`src/rtl/tl_pkg.sv`:
```
// rtl/tl_pkg.sv - shared traffic-light constants, phase helpers and scheduler states
package tl_pkg;

  // Phase indices of the four-approach light
  localparam logic [4:0] S0  = 5'd0;
  localparam logic [4:0] S1  = 5'd1;
  localparam logic [4:0] S2  = 5'd2;
  localparam logic [4:0] S3  = 5'd3;
  localparam logic [4:0] S4  = 5'd4;
  localparam logic [4:0] S5  = 5'd5;
  localparam logic [4:0] S6  = 5'd6;
  localparam logic [4:0] S7  = 5'd7;
  localparam logic [4:0] S8  = 5'd8;
  localparam logic [4:0] S9  = 5'd9;
  localparam logic [4:0] S10 = 5'd10;
  localparam logic [4:0] S11 = 5'd11;
  localparam logic [4:0] S12 = 5'd12;
  localparam logic [4:0] S13 = 5'd13;
  localparam logic [4:0] S14 = 5'd14;
  localparam logic [4:0] S15 = 5'd15;
  localparam logic [4:0] S16 = 5'd16;
  localparam logic [4:0] S17 = 5'd17;

  // Phases in which every approach shows red
  localparam logic [4:0] ALLRED_A = S0;
  localparam logic [4:0] ALLRED_B = S6;
  localparam logic [4:0] ALLRED_C = S14;

  // Lamp colour codes
  localparam logic [1:0] COL_G  = 2'd0;
  localparam logic [1:0] COL_Y  = 2'd1;
  localparam logic [1:0] COL_R  = 2'd2;
  localparam logic [1:0] COL_RY = 2'd3;

  // Scheduler states
  typedef enum logic [1:0] {
    ST_IDLE  = 2'd0,
    ST_WALK  = 2'd1,
    ST_CLEAR = 2'd2
  } sched_state_t;

  // Out-of-range indices (18..31) are never all-red
  function automatic logic is_allred(input logic [4:0] p);
    return (p == ALLRED_A) || (p == ALLRED_B) || (p == ALLRED_C);
  endfunction

endpackage

```
`src/rtl/rr_arbiter4.sv`:
```
// rtl/rr_arbiter4.sv - four-way combinational round-robin arbiter
module rr_arbiter4 (
  input  logic [3:0] req,
  input  logic [1:0] ptr,
  output logic [3:0] gnt,
  output logic [1:0] gidx
);

  logic [1:0] idx;
  logic       found;

  // Scan upward from ptr with wrap; the first requester found wins
  always_comb begin
    gnt   = '0;
    gidx  = '0;
    idx   = '0;
    found = 1'b0;
    for (int k = 0; k < 4; k++) begin
      idx = ptr + 2'(k);
      if (!found && req[idx]) begin
        gnt[idx] = 1'b1;
        gidx     = idx;
        found    = 1'b1;
      end
    end
  end

endmodule

```
`src/rtl/tl_ped_scheduler.sv`:
```
// rtl/tl_ped_scheduler.sv - pedestrian-call scheduler freezing the light in all-red phases
module tl_ped_scheduler
  import tl_pkg::*;
#(
  parameter int WALK_CYC  = 8,
  parameter int CLEAR_CYC = 4,
  parameter int CNT_W     = 8
) (
  input  logic       CLK,
  input  logic       RST,
  input  logic [4:0] PHASE,
  input  logic [3:0] REQ,
  input  logic       HOLD,
  output logic       GO,
  output logic [3:0] WALK,
  output logic       FLASH,
  output logic [3:0] PEND,
  output logic       BUSY
);

  localparam logic [CNT_W-1:0] WALK_LOAD  = CNT_W'(WALK_CYC - 1);
  localparam logic [CNT_W-1:0] CLEAR_LOAD = CNT_W'(CLEAR_CYC - 1);
  localparam logic [CNT_W-1:0] CNT_ONE    = CNT_W'(1);

  sched_state_t     state, state_n;
  logic [CNT_W-1:0] cnt, cnt_n;
  logic [4:0]       phase_q;
  logic [3:0]       pend;
  logic [3:0]       gnt;
  logic [3:0]       gnt_q;
  logic [1:0]       ptr;
  logic [1:0]       gidx;
  logic             entry;
  logic             fire;
  logic             cnt_zero;

  // A fresh arrival in an all-red phase opens a service window
  assign entry    = is_allred(PHASE) && (PHASE != phase_q);
  assign fire     = (state == ST_IDLE) && entry && (|pend);
  assign cnt_zero = (cnt == '0);

  rr_arbiter4 u_arb (
    .req  (pend),
    .ptr  (ptr),
    .gnt  (gnt),
    .gidx (gidx)
  );

  // Previous phase, used to detect the first cycle of an all-red phase
  always_ff @(posedge CLK or negedge RST) begin
    if (!RST) phase_q <= '0;
    else      phase_q <= PHASE;
  end

  // Request latch; a new press of the crossing being granted survives the clear
  always_ff @(posedge CLK or negedge RST) begin
    if (!RST) pend <= '0;
    else      pend <= (pend & ~(fire ? gnt : 4'b0000)) | REQ;
  end

  // Round-robin pointer and the crossing served in the current window
  always_ff @(posedge CLK or negedge RST) begin
    if (!RST) begin
      ptr   <= '0;
      gnt_q <= '0;
    end else if (fire) begin
      ptr   <= gidx + 2'd1;
      gnt_q <= gnt;
    end
  end

  // Scheduler state and interval counter
  always_ff @(posedge CLK or negedge RST) begin
    if (!RST) begin
      state <= ST_IDLE;
      cnt   <= '0;
    end else begin
      state <= state_n;
      cnt   <= cnt_n;
    end
  end

  // Next state: IDLE -> WALK on a window with pending calls, then timed WALK and CLEAR
  always_comb begin
    state_n = state;
    cnt_n   = cnt;
    case (state)
      ST_IDLE: begin
        if (fire) begin
          state_n = ST_WALK;
          cnt_n   = WALK_LOAD;
        end
      end
      ST_WALK: begin
        if (cnt_zero) begin
          state_n = ST_CLEAR;
          cnt_n   = CLEAR_LOAD;
        end else begin
          cnt_n = cnt - CNT_ONE;
        end
      end
      ST_CLEAR: begin
        if (cnt_zero) state_n = ST_IDLE;
        else          cnt_n   = cnt - CNT_ONE;
      end
      default: begin
        state_n = ST_IDLE;
        cnt_n   = '0;
      end
    endcase
  end

  // Outputs: GO drops combinationally in the entry cycle so the light never leaves all-red
  always_comb begin
    GO    = ~HOLD & (state == ST_IDLE) & ~fire;
    WALK  = (state == ST_WALK) ? gnt_q : 4'b0000;
    FLASH = (state == ST_CLEAR);
    PEND  = pend;
    BUSY  = (state != ST_IDLE);
  end

endmodule

```
`config.mk`:
```
export PLATFORM = asap7
export DESIGN_NAME = tl_ped_scheduler
export DESIGN_NICKNAME = d
export VERILOG_FILES = /design/src/rtl/tl_pkg.sv /design/src/rtl/rr_arbiter4.sv /design/src/rtl/tl_ped_scheduler.sv
export SDC_FILE = /design/constraint.sdc
export NUM_CORES = 1
export LEC_CHECK = 0
export BUFFER_PORTS_ARGS = -buffer_cell BUFx4_ASAP7_75t_R
export CAP_MARGIN = 10
export CORE_UTILIZATION = 41
export CORNER = BC
export CTS_CLUSTER_SIZE = 16
export DETAILED_ROUTE_END_ITERATION = 10
export PLACE_DENSITY = 0.63
export SLEW_MARGIN = 20
export SYNTH_ARGS = -nofsm -noshare
export SYNTH_HDL_FRONTEND = slang
export SYNTH_SLANG_ARGS = --single-unit
```
`constraint.sdc`:
```
# times in ps, capacitances in fF
create_clock -name CLK -period 206 [get_ports CLK]
set_input_delay 10.3 -clock CLK [delete_from_list [all_inputs] [get_ports CLK]]
set_output_delay 10.3 -clock CLK [all_outputs]
set_load 0.5 [all_outputs]
```
Word level (Yosys, flattened, before mapping)
Index checks and enable logic that the tools add are counted.
Widths: inputs -> output; s select.
{"block": "totals", "regBits": 25, "inputBits": 12, "word_cells": 97}
{"block": "classes", "n_bitwise": 10, "n_lt_le_gt_ge": 8, "n_eq_ne": 9, "addsub": 5, "n_reduce_logical": 22, "n_mux": 37}
{"operator": "$mux 4", "count": 6}
{"operator": "$mux 8", "count": 3}
{"operator": "$pmux 8 s3", "count": 1}
{"operator": "$or 4x4->4", "count": 4}
{"operator": "$mux 2", "count": 7}
{"operator": "$lt 2x3->1 const B", "count": 4}
{"operator": "$mux 1", "count": 11}
{"operator": "$logic_and 1x1->1", "count": 10}
{"operator": "$bmux 1 s2", "count": 4}
{"operator": "$demux 1 s2", "count": 4}
{"operator": "$ge 2x1->1 const B", "count": 4}
{"operator": "$logic_not 8->1", "count": 1}
{"operator": "$sub 8x1->8 const B", "count": 1}
{"operator": "$ne 2x2->1 const B", "count": 3}
{"operator": "$pmux 2 s3", "count": 1}
{"operator": "$eq 5x3->1 const B", "count": 1}
{"operator": "$eq 5x4->1 const B", "count": 1}
{"operator": "$logic_not 5->1", "count": 1}
{"operator": "$ne 5x5->1", "count": 1}
{"operator": "$add 2x1->2 const B", "count": 2}
{"operator": "$add 2x2->2 const B", "count": 2}
{"operator": "$and 4x4->4", "count": 1}
{"operator": "$not 4->4", "count": 1}
{"operator": "$reduce_or 4->1", "count": 1}
{"operator": "other kinds (11)", "count": 16}

Logic depth before layout (Yosys ltp)
Gate-level depths: netlist of run 1.
{"block": "logic_depth", "depth_word": 16, "ltp_mapped": 8}

Cells and area by module
Synthesis of run 1 repeated with hierarchy kept, for this count alone.
{"block": "unflattened", "hier_cells": 156, "hier_area_um2": 22.541}
{"module": "tl_ped_scheduler", "area_per_inst_um2": 18.910, "instances": 1, "seq_area_each_um2": 9.477, "cells_each": 124}
{"module": "rr_arbiter4", "area_per_inst_um2": 3.630, "instances": 1, "seq_area_each_um2": 0.000, "cells_each": 32}

Worst setup path after synthesis of run 1
Ideal clock, no wire load.
{"block": "synth_timing", "path_kind": "reg-to-reg", "startpoint": "register state[1]", "endpoint": "register cnt[0]", "t_arrival_ps": 176.9, "stages_incl_launch_ff": 8, "setup_time_ps": 14.6, "slack_ps": 14.5, "n_path_buf": 1, "required_time_ps": 191.4, "path_cell_list": "DFFASRHQNx1 > BUFx6f > AND2x4 > INVx6 > OR4x1 > AOI21x1 > AO21x2 > OA21x2"}
{"block": "synth_between", "elab_chain_len": 5}
{"item": "start, declared", "line": "tl_ped_scheduler.sv:25", "source": "sched_state_t state, state_n;"}
{"item": "start signal, assigned", "line": "tl_ped_scheduler.sv:78", "source": "state <= state_n;"}
{"item": "$logic_not 2->1", "line": "tl_ped_scheduler.sv:39, tl_ped_scheduler.sv:87"}
{"item": "$logic_and 1x1->1 (2 in series)", "line": "tl_ped_scheduler.sv:39", "source": "assign fire = (state == ST_IDLE) && entry && (|pend);"}
{"item": "$ne 2x2->1 (no source line)"}
{"item": "$reduce_and 2->1 (no source line)"}
{"item": "end signal, assigned", "line": "tl_ped_scheduler.sv:79", "source": "cnt <= cnt_n;"}
{"item": "end, declared", "line": "tl_ped_scheduler.sv:26", "source": "logic [CNT_W-1:0] cnt, cnt_n;"}
Parallel ways exist; a longest one is shown, timed or not.
A chain may end at the register's enable or synchronous reset.

Worst setup path after layout of run 1
{"block": "layout_timing", "startpoint": "register state[0]", "endpoint": "output port GO"}
{"block": "layout_between", "elab_chain_len": 5}
{"item": "$logic_not 2->1 (*)", "line": "tl_ped_scheduler.sv:39, tl_ped_scheduler.sv:115"}
{"item": "$logic_and 1x1->1 (2 in series)", "line": "tl_ped_scheduler.sv:39"}
{"item": "$not 1->1", "line": "tl_ped_scheduler.sv:115", "source": "GO = ~HOLD & (state == ST_IDLE) & ~fire;"}
{"item": "$and 1x1->1 (*)", "line": "tl_ped_scheduler.sv:115"}
{"item": "end, declared", "line": "tl_ped_scheduler.sv:14", "source": "output logic GO,"}
Every way passes the cells marked *; elsewhere a longest branch is shown, timed or not.

==> results of run 1 <==
cell families (layout without fill, tap and decap cells):
| family | Yosys count | in the layout | share of synthesized area, % |
|---|---|---|---|
| other | 1 | 25 | 0.2024 |
| flip-flops | 25 | 25 | 43.86 |
| buffers and inverters | 22 | 78 | 6.140 |
| AND/OR/NAND/NOR | 50 | 50 | 21.66 |
| AO/OA/AOI/OAI | 51 | 51 | 25.91 |
| XOR/XNOR | 3 | 3 | 2.227 |
worst max-delay path: stages, from the launching register on:
cell and delay (ps):
DFFASRHQNx1 49, AND2x4 20, INVx6 5, OR4x1 24
AOI21x1 12, AO21x2 19, NOR2x1 10, BUFx4f 13
layer usage:
layer	track usage [%]	part of all wire [%]
M2	16.46	41
M3	12.45	48
M4	1.747	9.3
M5	1.479	1.6
M6	0	0
M7	0	0
worst max path at each step:
stage,from,endpoint,cells after the start
2_1_floorplan,state[1],cnt[0],7
3_5_place_dp,state[0],cnt[4],6
3_3_place_gp,state[0],cnt[4],6
5_1_grt,state[0],GO,7
4_1_cts,state[1],GO,7
6_report,state[0],GO,7
power groups by stage:
stage / Clock [µW] / Sequential [µW] / Combinational, µW
finish: 80.4 / 297 / 537
global route: 86.3 / 301 / 557
CTS: 82.8 / 297 / 534
detailed placement: 0 / 302 / 500
global placement: 0 / 301 / 497
floorplan: 0 / 296 / 393
cells in the mapped netlist (2+ instances only):
master | n | area [µm²]
DFFASRHQNx1 | 25 | 9.477
AND2x2 | 6 | 0.5249
AO21x2 | 3 | 0.3062
BUFx2 | 3 | 0.2187
OA22x2 | 3 | 0.4374
AOI21x1 | 5 | 0.5832
INVx1 | 16 | 0.6998
BUFx6f | 2 | 0.2916
OR4x1 | 2 | 0.2041
AO221x1 | 4 | 0.5832
OA211x2 | 2 | 0.2333
NAND2x1 | 9 | 0.7873
OR2x2 | 5 | 0.4374
OA21x2 | 3 | 0.3062
AO21x1 | 18 | 1.575
NOR2x1 | 7 | 0.6124
XNOR2x2 | 3 | 0.4811
AO32x1 | 4 | 0.4666
AND3x1 | 8 | 0.6998
AND4x1 | 4 | 0.4082
OR3x1 | 5 | 0.4374
OAI21x1 | 7 | 0.8165
final cells by class:
class | count | area, µm²
clock buffer | 4 | 0.2916
tie | 25 | 1.094
tap | 52 | 1.516
multi-input combinational | 104 | 10.76
inverter | 17 | 0.8165
timing repair buffer | 57 | 5.045
sequential | 25 | 9.477
fill | 280 | 21.42
stage by stage:
step           hold slack [ps]  std cells
3_3_place_gp             17.48        255
6_report                 2.245        284
4_1_cts                  1.302        282
2_1_floorplan           -6.604        176
5_1_grt                 0.3593        284
3_5_place_dp             17.38        255
repair_timing:
item,4_1_cts,5_1_grt
endpoints found under the hold margin,34,1
setup buffers,5,1
pin swaps,4,4
hold buffers,18,1
resized for setup,0,1
setup endpoints to repair,1,1
state kept, by name, indices dropped and copies added (netlist names):
| signal | count |
|---|---|
| PEND | 4 |
| cnt | 8 |
| gnt_q | 4 |
| phase_q | 5 |
| ptr | 2 |
| state | 2 |
==> results.yml, run 1 <==
status:
  status: "finished, final reports clean"
drt:
  dr_wl_m4_um: 42
  firstDrtPassIters: 3
  wl_per_cell_um: 1.585
  wl_m3_um: 214
  drt-total-wl_um: 450
  m2Wirelength_um: 186
  vias: 1722
  route.detailed.drc: 0
  antenna_left: 0
  routed_via_density: 6.063
  drtIter0Drc: 47
place:
  io_buffers: 22
  gp_congestion: 0.5325
  placed_area_um2: 26.78
  dp_hpwl_um: 340.7
  place_ws_ps: 8.152
pwr:
  powerDensity_mw_per_mm2: 31550
  leakage_uw: 0.01587
  ir_worst_vdd_uv: 6816
  total_power_uw: 915.0
  netSwitchingFraction_pct: 39.00
  p_comb_share_pct: 58.7
  power_frac_clock_pct: 8.8
  seq_power_share_pct: 32.5
  p_sw_uw: 356.8
  power.internal_uw: 558.2
floorplan:
  die-area_um2: 85.73
  ios: 23
  start_util_pct: 42.86
  fp.coreArea_um2: 50.42
  dieHeight_um: 9.259
  rows: 26
  fp.dieW_um: 9.259
timing:
  rsz0062_at_grt: "yes"
  skew_ps: 3.305
  finalMaxSlewViolations: 0
  setup-tns-final_ps: 0
  fin_crit_ps: 200.7
  layout_setup_ws_ps: 5.291
  max_freq_mhz: 4982
  finalHoldViolations: 0
  setup_viol_count_final: 0
  worst_slew_pin_slew_ps: 82.26
  slew-limit-headroom_pct: 74.29
  post-route-period-util_pct: 97.43
setup_path:
  required_ps: 196
  path_class: "register to output pin"
  worstSetupEndpointType: "output pin"
  reg2reg_slack_ps: 7
  crit_fanout: 2
  cp-start-kind: "register"
  rr_endpoint: "cnt[4]"
  ff2ff_path_depth: 8
  critPathArrivalTime_ps: 190
  r2r_start: "state[0]"
clock_tree:
  cts_buffers: 3
  cts_tree: "built"
  clk_latency_ps: 37
  cts_sinks: 25
  clock-root-buffer: "BUFx2"
  cts_max_level: 1
  path_clk_slew_ps: 31
  clk_path_buf_depth: 2
global_route:
  overflow: 0
  grt_max_degree: 26
  grt_pass1_vias: 1582
  track_usage_pct: 6.587
  grt_pass1_wl_um: 740
finish:
  n_antenna_cell: 0
  fin_area_um2: 29.00
  utilization_pct: 57.52
  layout-drive-gt1-share_pct: 39.22
  fin_nets: 245
  syn_to_final_growth_pct: 34.21
  final_cell_mix: "25 x DFFASRHQNx1, 25 x TIEHIx1, 23 x BUFx2"
synth:
  synthArstFlopShare_pct: 100.0
  ys_types: 30
  ys_seq_area_share_pct: 43.86
  synth_cells: 152
  yosysWarnings: 1
  synth_seq_cells: 25
  netlist_area_um2: 21.61
  syn_avg_cell_area_um2: 0.1422
  synth_ff_type: "DFFASRHQNx1"
flow_run:
  cap_violations: 0
min_path:
  hold_end: "phase_q[2]"
  min_path_type: "primary input to register"
  min_from: "PHASE[2]"
  hold_depth: 3
(Power assumes the default switching activity.)
==> inputs of run 2 (changes only) <==
PLACE_DENSITY = default   (was 0.63)
==> run 2 against run 1 <==
  * Utilization is 0.058 points higher
  * Clock power hardly changed
  * Count of clock-buffer cells in the layout stayed put
  * First-iteration DRC count is 4.3% higher
  * Largest cell class unchanged
  * Largest power group unchanged
==> results.yml, run 2 (same netlist as run 1, synthesis figures left out) <==
status:
  status: "finished, final reports clean"
place:
  dp.cells: 255
  place_ws_ps: 9.369
  io_buffers: 22
  dp_hpwl_um: 340.5
  gp_congestion: 0.5504
finish:
  fin_cells: 284
  multi_input_area_um2: 10.77
  fin_nets: 245
  utilization_pct: 57.58
  n_antenna_cell: 0
  largest_reg_flops: 8
  final_cell_mix: "25 x DFFASRHQNx1, 25 x TIEHIx1, 22 x BUFx2"
  largestRegisters: "cnt: 8 flops, phase_q: 5 flops"
  syn_to_final_growth_pct: 34.34
  regMostFlops: "cnt"
  regArea_um2: 9.477
  layout-drive-gt1-share_pct: 39.66
  fillers: 281
min_path:
  min_from: "PHASE[2]"
  min_path_type: "primary input to register"
timing:
  finalHoldViolations: 0
  finalMaxSlewViolations: 0
  skew_ps: 3.222
  post-route-period-util_pct: 97.76
  slew-limit-headroom_pct: 73.46
  layout_setup_ws_ps: 4.622
  setup_viol_count_final: 0
  fin_crit_ps: 201.4
  worst_slew_pin_slew_ps: 84.94
  max_freq_mhz: 4966
  rsz0062_at_grt: "yes"
global_route:
  overflow: 0
  grt_pass1_vias: 1622
  grt_pass1_wl_um: 745
  track_usage_pct: 6.603
  grt_max_degree: 26
pwr:
  powerDensity_mw_per_mm2: 31230
  ir_worst_vdd_uv: 6413
  leakage_uw: 0.01597
drt:
  m2Wirelength_um: 185
  routed_via_density: 6.299
  drtIter0Drc: 49
  top_layer: "M5"
  dr_wl_m4_um: 45
  antenna_left: 0
  drt-total-wl_um: 452
  vias: 1789
  firstDrtPassIters: 2
  wl_per_cell_um: 1.592
  route.detailed.drc: 0
  wl_m3_um: 211
clock_tree:
  cts_max_level: 1
  cts_buffers: 3
  clock-root-buffer: "BUFx2"
  clk_path_buf_depth: 2
  path_clk_slew_ps: 31
  clk_latency_ps: 36
  cts_sinks: 25
  cts_tree: "built"
floorplan:
  rows: 26
  fp.dieW_um: 9.259
  die-area_um2: 85.73
  start_util_pct: 42.86
  fp.coreArea_um2: 50.42
  dieHeight_um: 9.259
  ios: 23
setup_path:
  path_cells: "BUFx3 > AO21x1 > OR4x2 > AO21x2 > NOR2x1 > BUFx4f"
  required_ps: 196
  critPathArrivalTime_ps: 191
  crit_start: "phase_q[1]"
  crit_fanout: 2
  worstSetupEndpointType: "output pin"
  slowest_delay_ps: 49
  r2r_start: "state[0]"
  path_class: "register to output pin"
  crit_buf_inv: 2
  slowest_stage: "DFFASRHQNx1"
  cp-start-kind: "register"
  cp_top_family: "flip-flops"
flow_run:
  cap_violations: 0
[run 2: area by class of cell]
type / instances / area share (%)
Tap cell: 52 / 5.224
Sequential cell: 25 / 32.65
Multi-Input combinational cell: 104 / 37.12
Clock buffer: 4 / 1.005
Timing Repair Buffer: 57 / 17.43
Inverter: 17 / 2.813
Tie cell: 25 / 3.767
[run 2: per-stage QoR]
| stage | instance area [µm²] | hold slack, ps | setup TNS [ps] | total power [µW] |
|---|---|---|---|---|
| after floorplan | 22.66 | -6.604 | 0 | 689.7 |
| after global placement | 26.78 | 17.47 | 0 | 799.3 |
| after detailed placement | 26.78 | 17.40 | 0 | 801.5 |
| after CTS | 28.84 | 1.143 | 0 | 905.3 |
| after global routing | 29.03 | 0.03346 | -1.967 | 935.7 |
| final | 29.03 | 1.649 | 0 | 906.4 |
[run 2: worst reg2reg max path: stages (launching register included)]
cell and delay (ps):
DFFASRHQNx1 49, AND2x4 20, INVx6 6, OR4x1 25, AOI21x1 12, BUFx3 14
BUFx3 17, NAND2x2 19, AO33x2 38
[run 2: worst paths after layout]
kind | end | slack [ps] | cells after the start
max in group asynchronous | state[0] | 177 | 3
worst max-delay path | GO | 5 | 6
worst min-delay path | phase_q[2] | 2 | 3
min in group asynchronous | phase_q[2] | 6 | 3
worst max register to register | cnt[4] | 5 | 8
worst min register to register | cnt[7] | 37 | 1
[run 2: what timing repair did]
item / 4_1_cts / 5_1_grt
pin swaps: 4 / 2
resized for setup: 1 / 1
hold buffers: 18 / 0
setup endpoints to repair: 1 / 1
endpoints found under the hold margin: 34 / 0
setup buffers: 5 / 2
[run 2: power breakdown]
group	switching [µW]	internal (µW)	leakage, µW
Clock	54.6	26.2	0.000174
Sequential	55.7	241	0.00292
Combinational	244	285	0.0129
[run 2: layer usage]
metal,up-vias,global-route usage [%]
M1,672,-
M2,991,16.36
M3,116,12.19
M4,10,2.219
M5,0,1.529
M6,0,0
M7,-,0
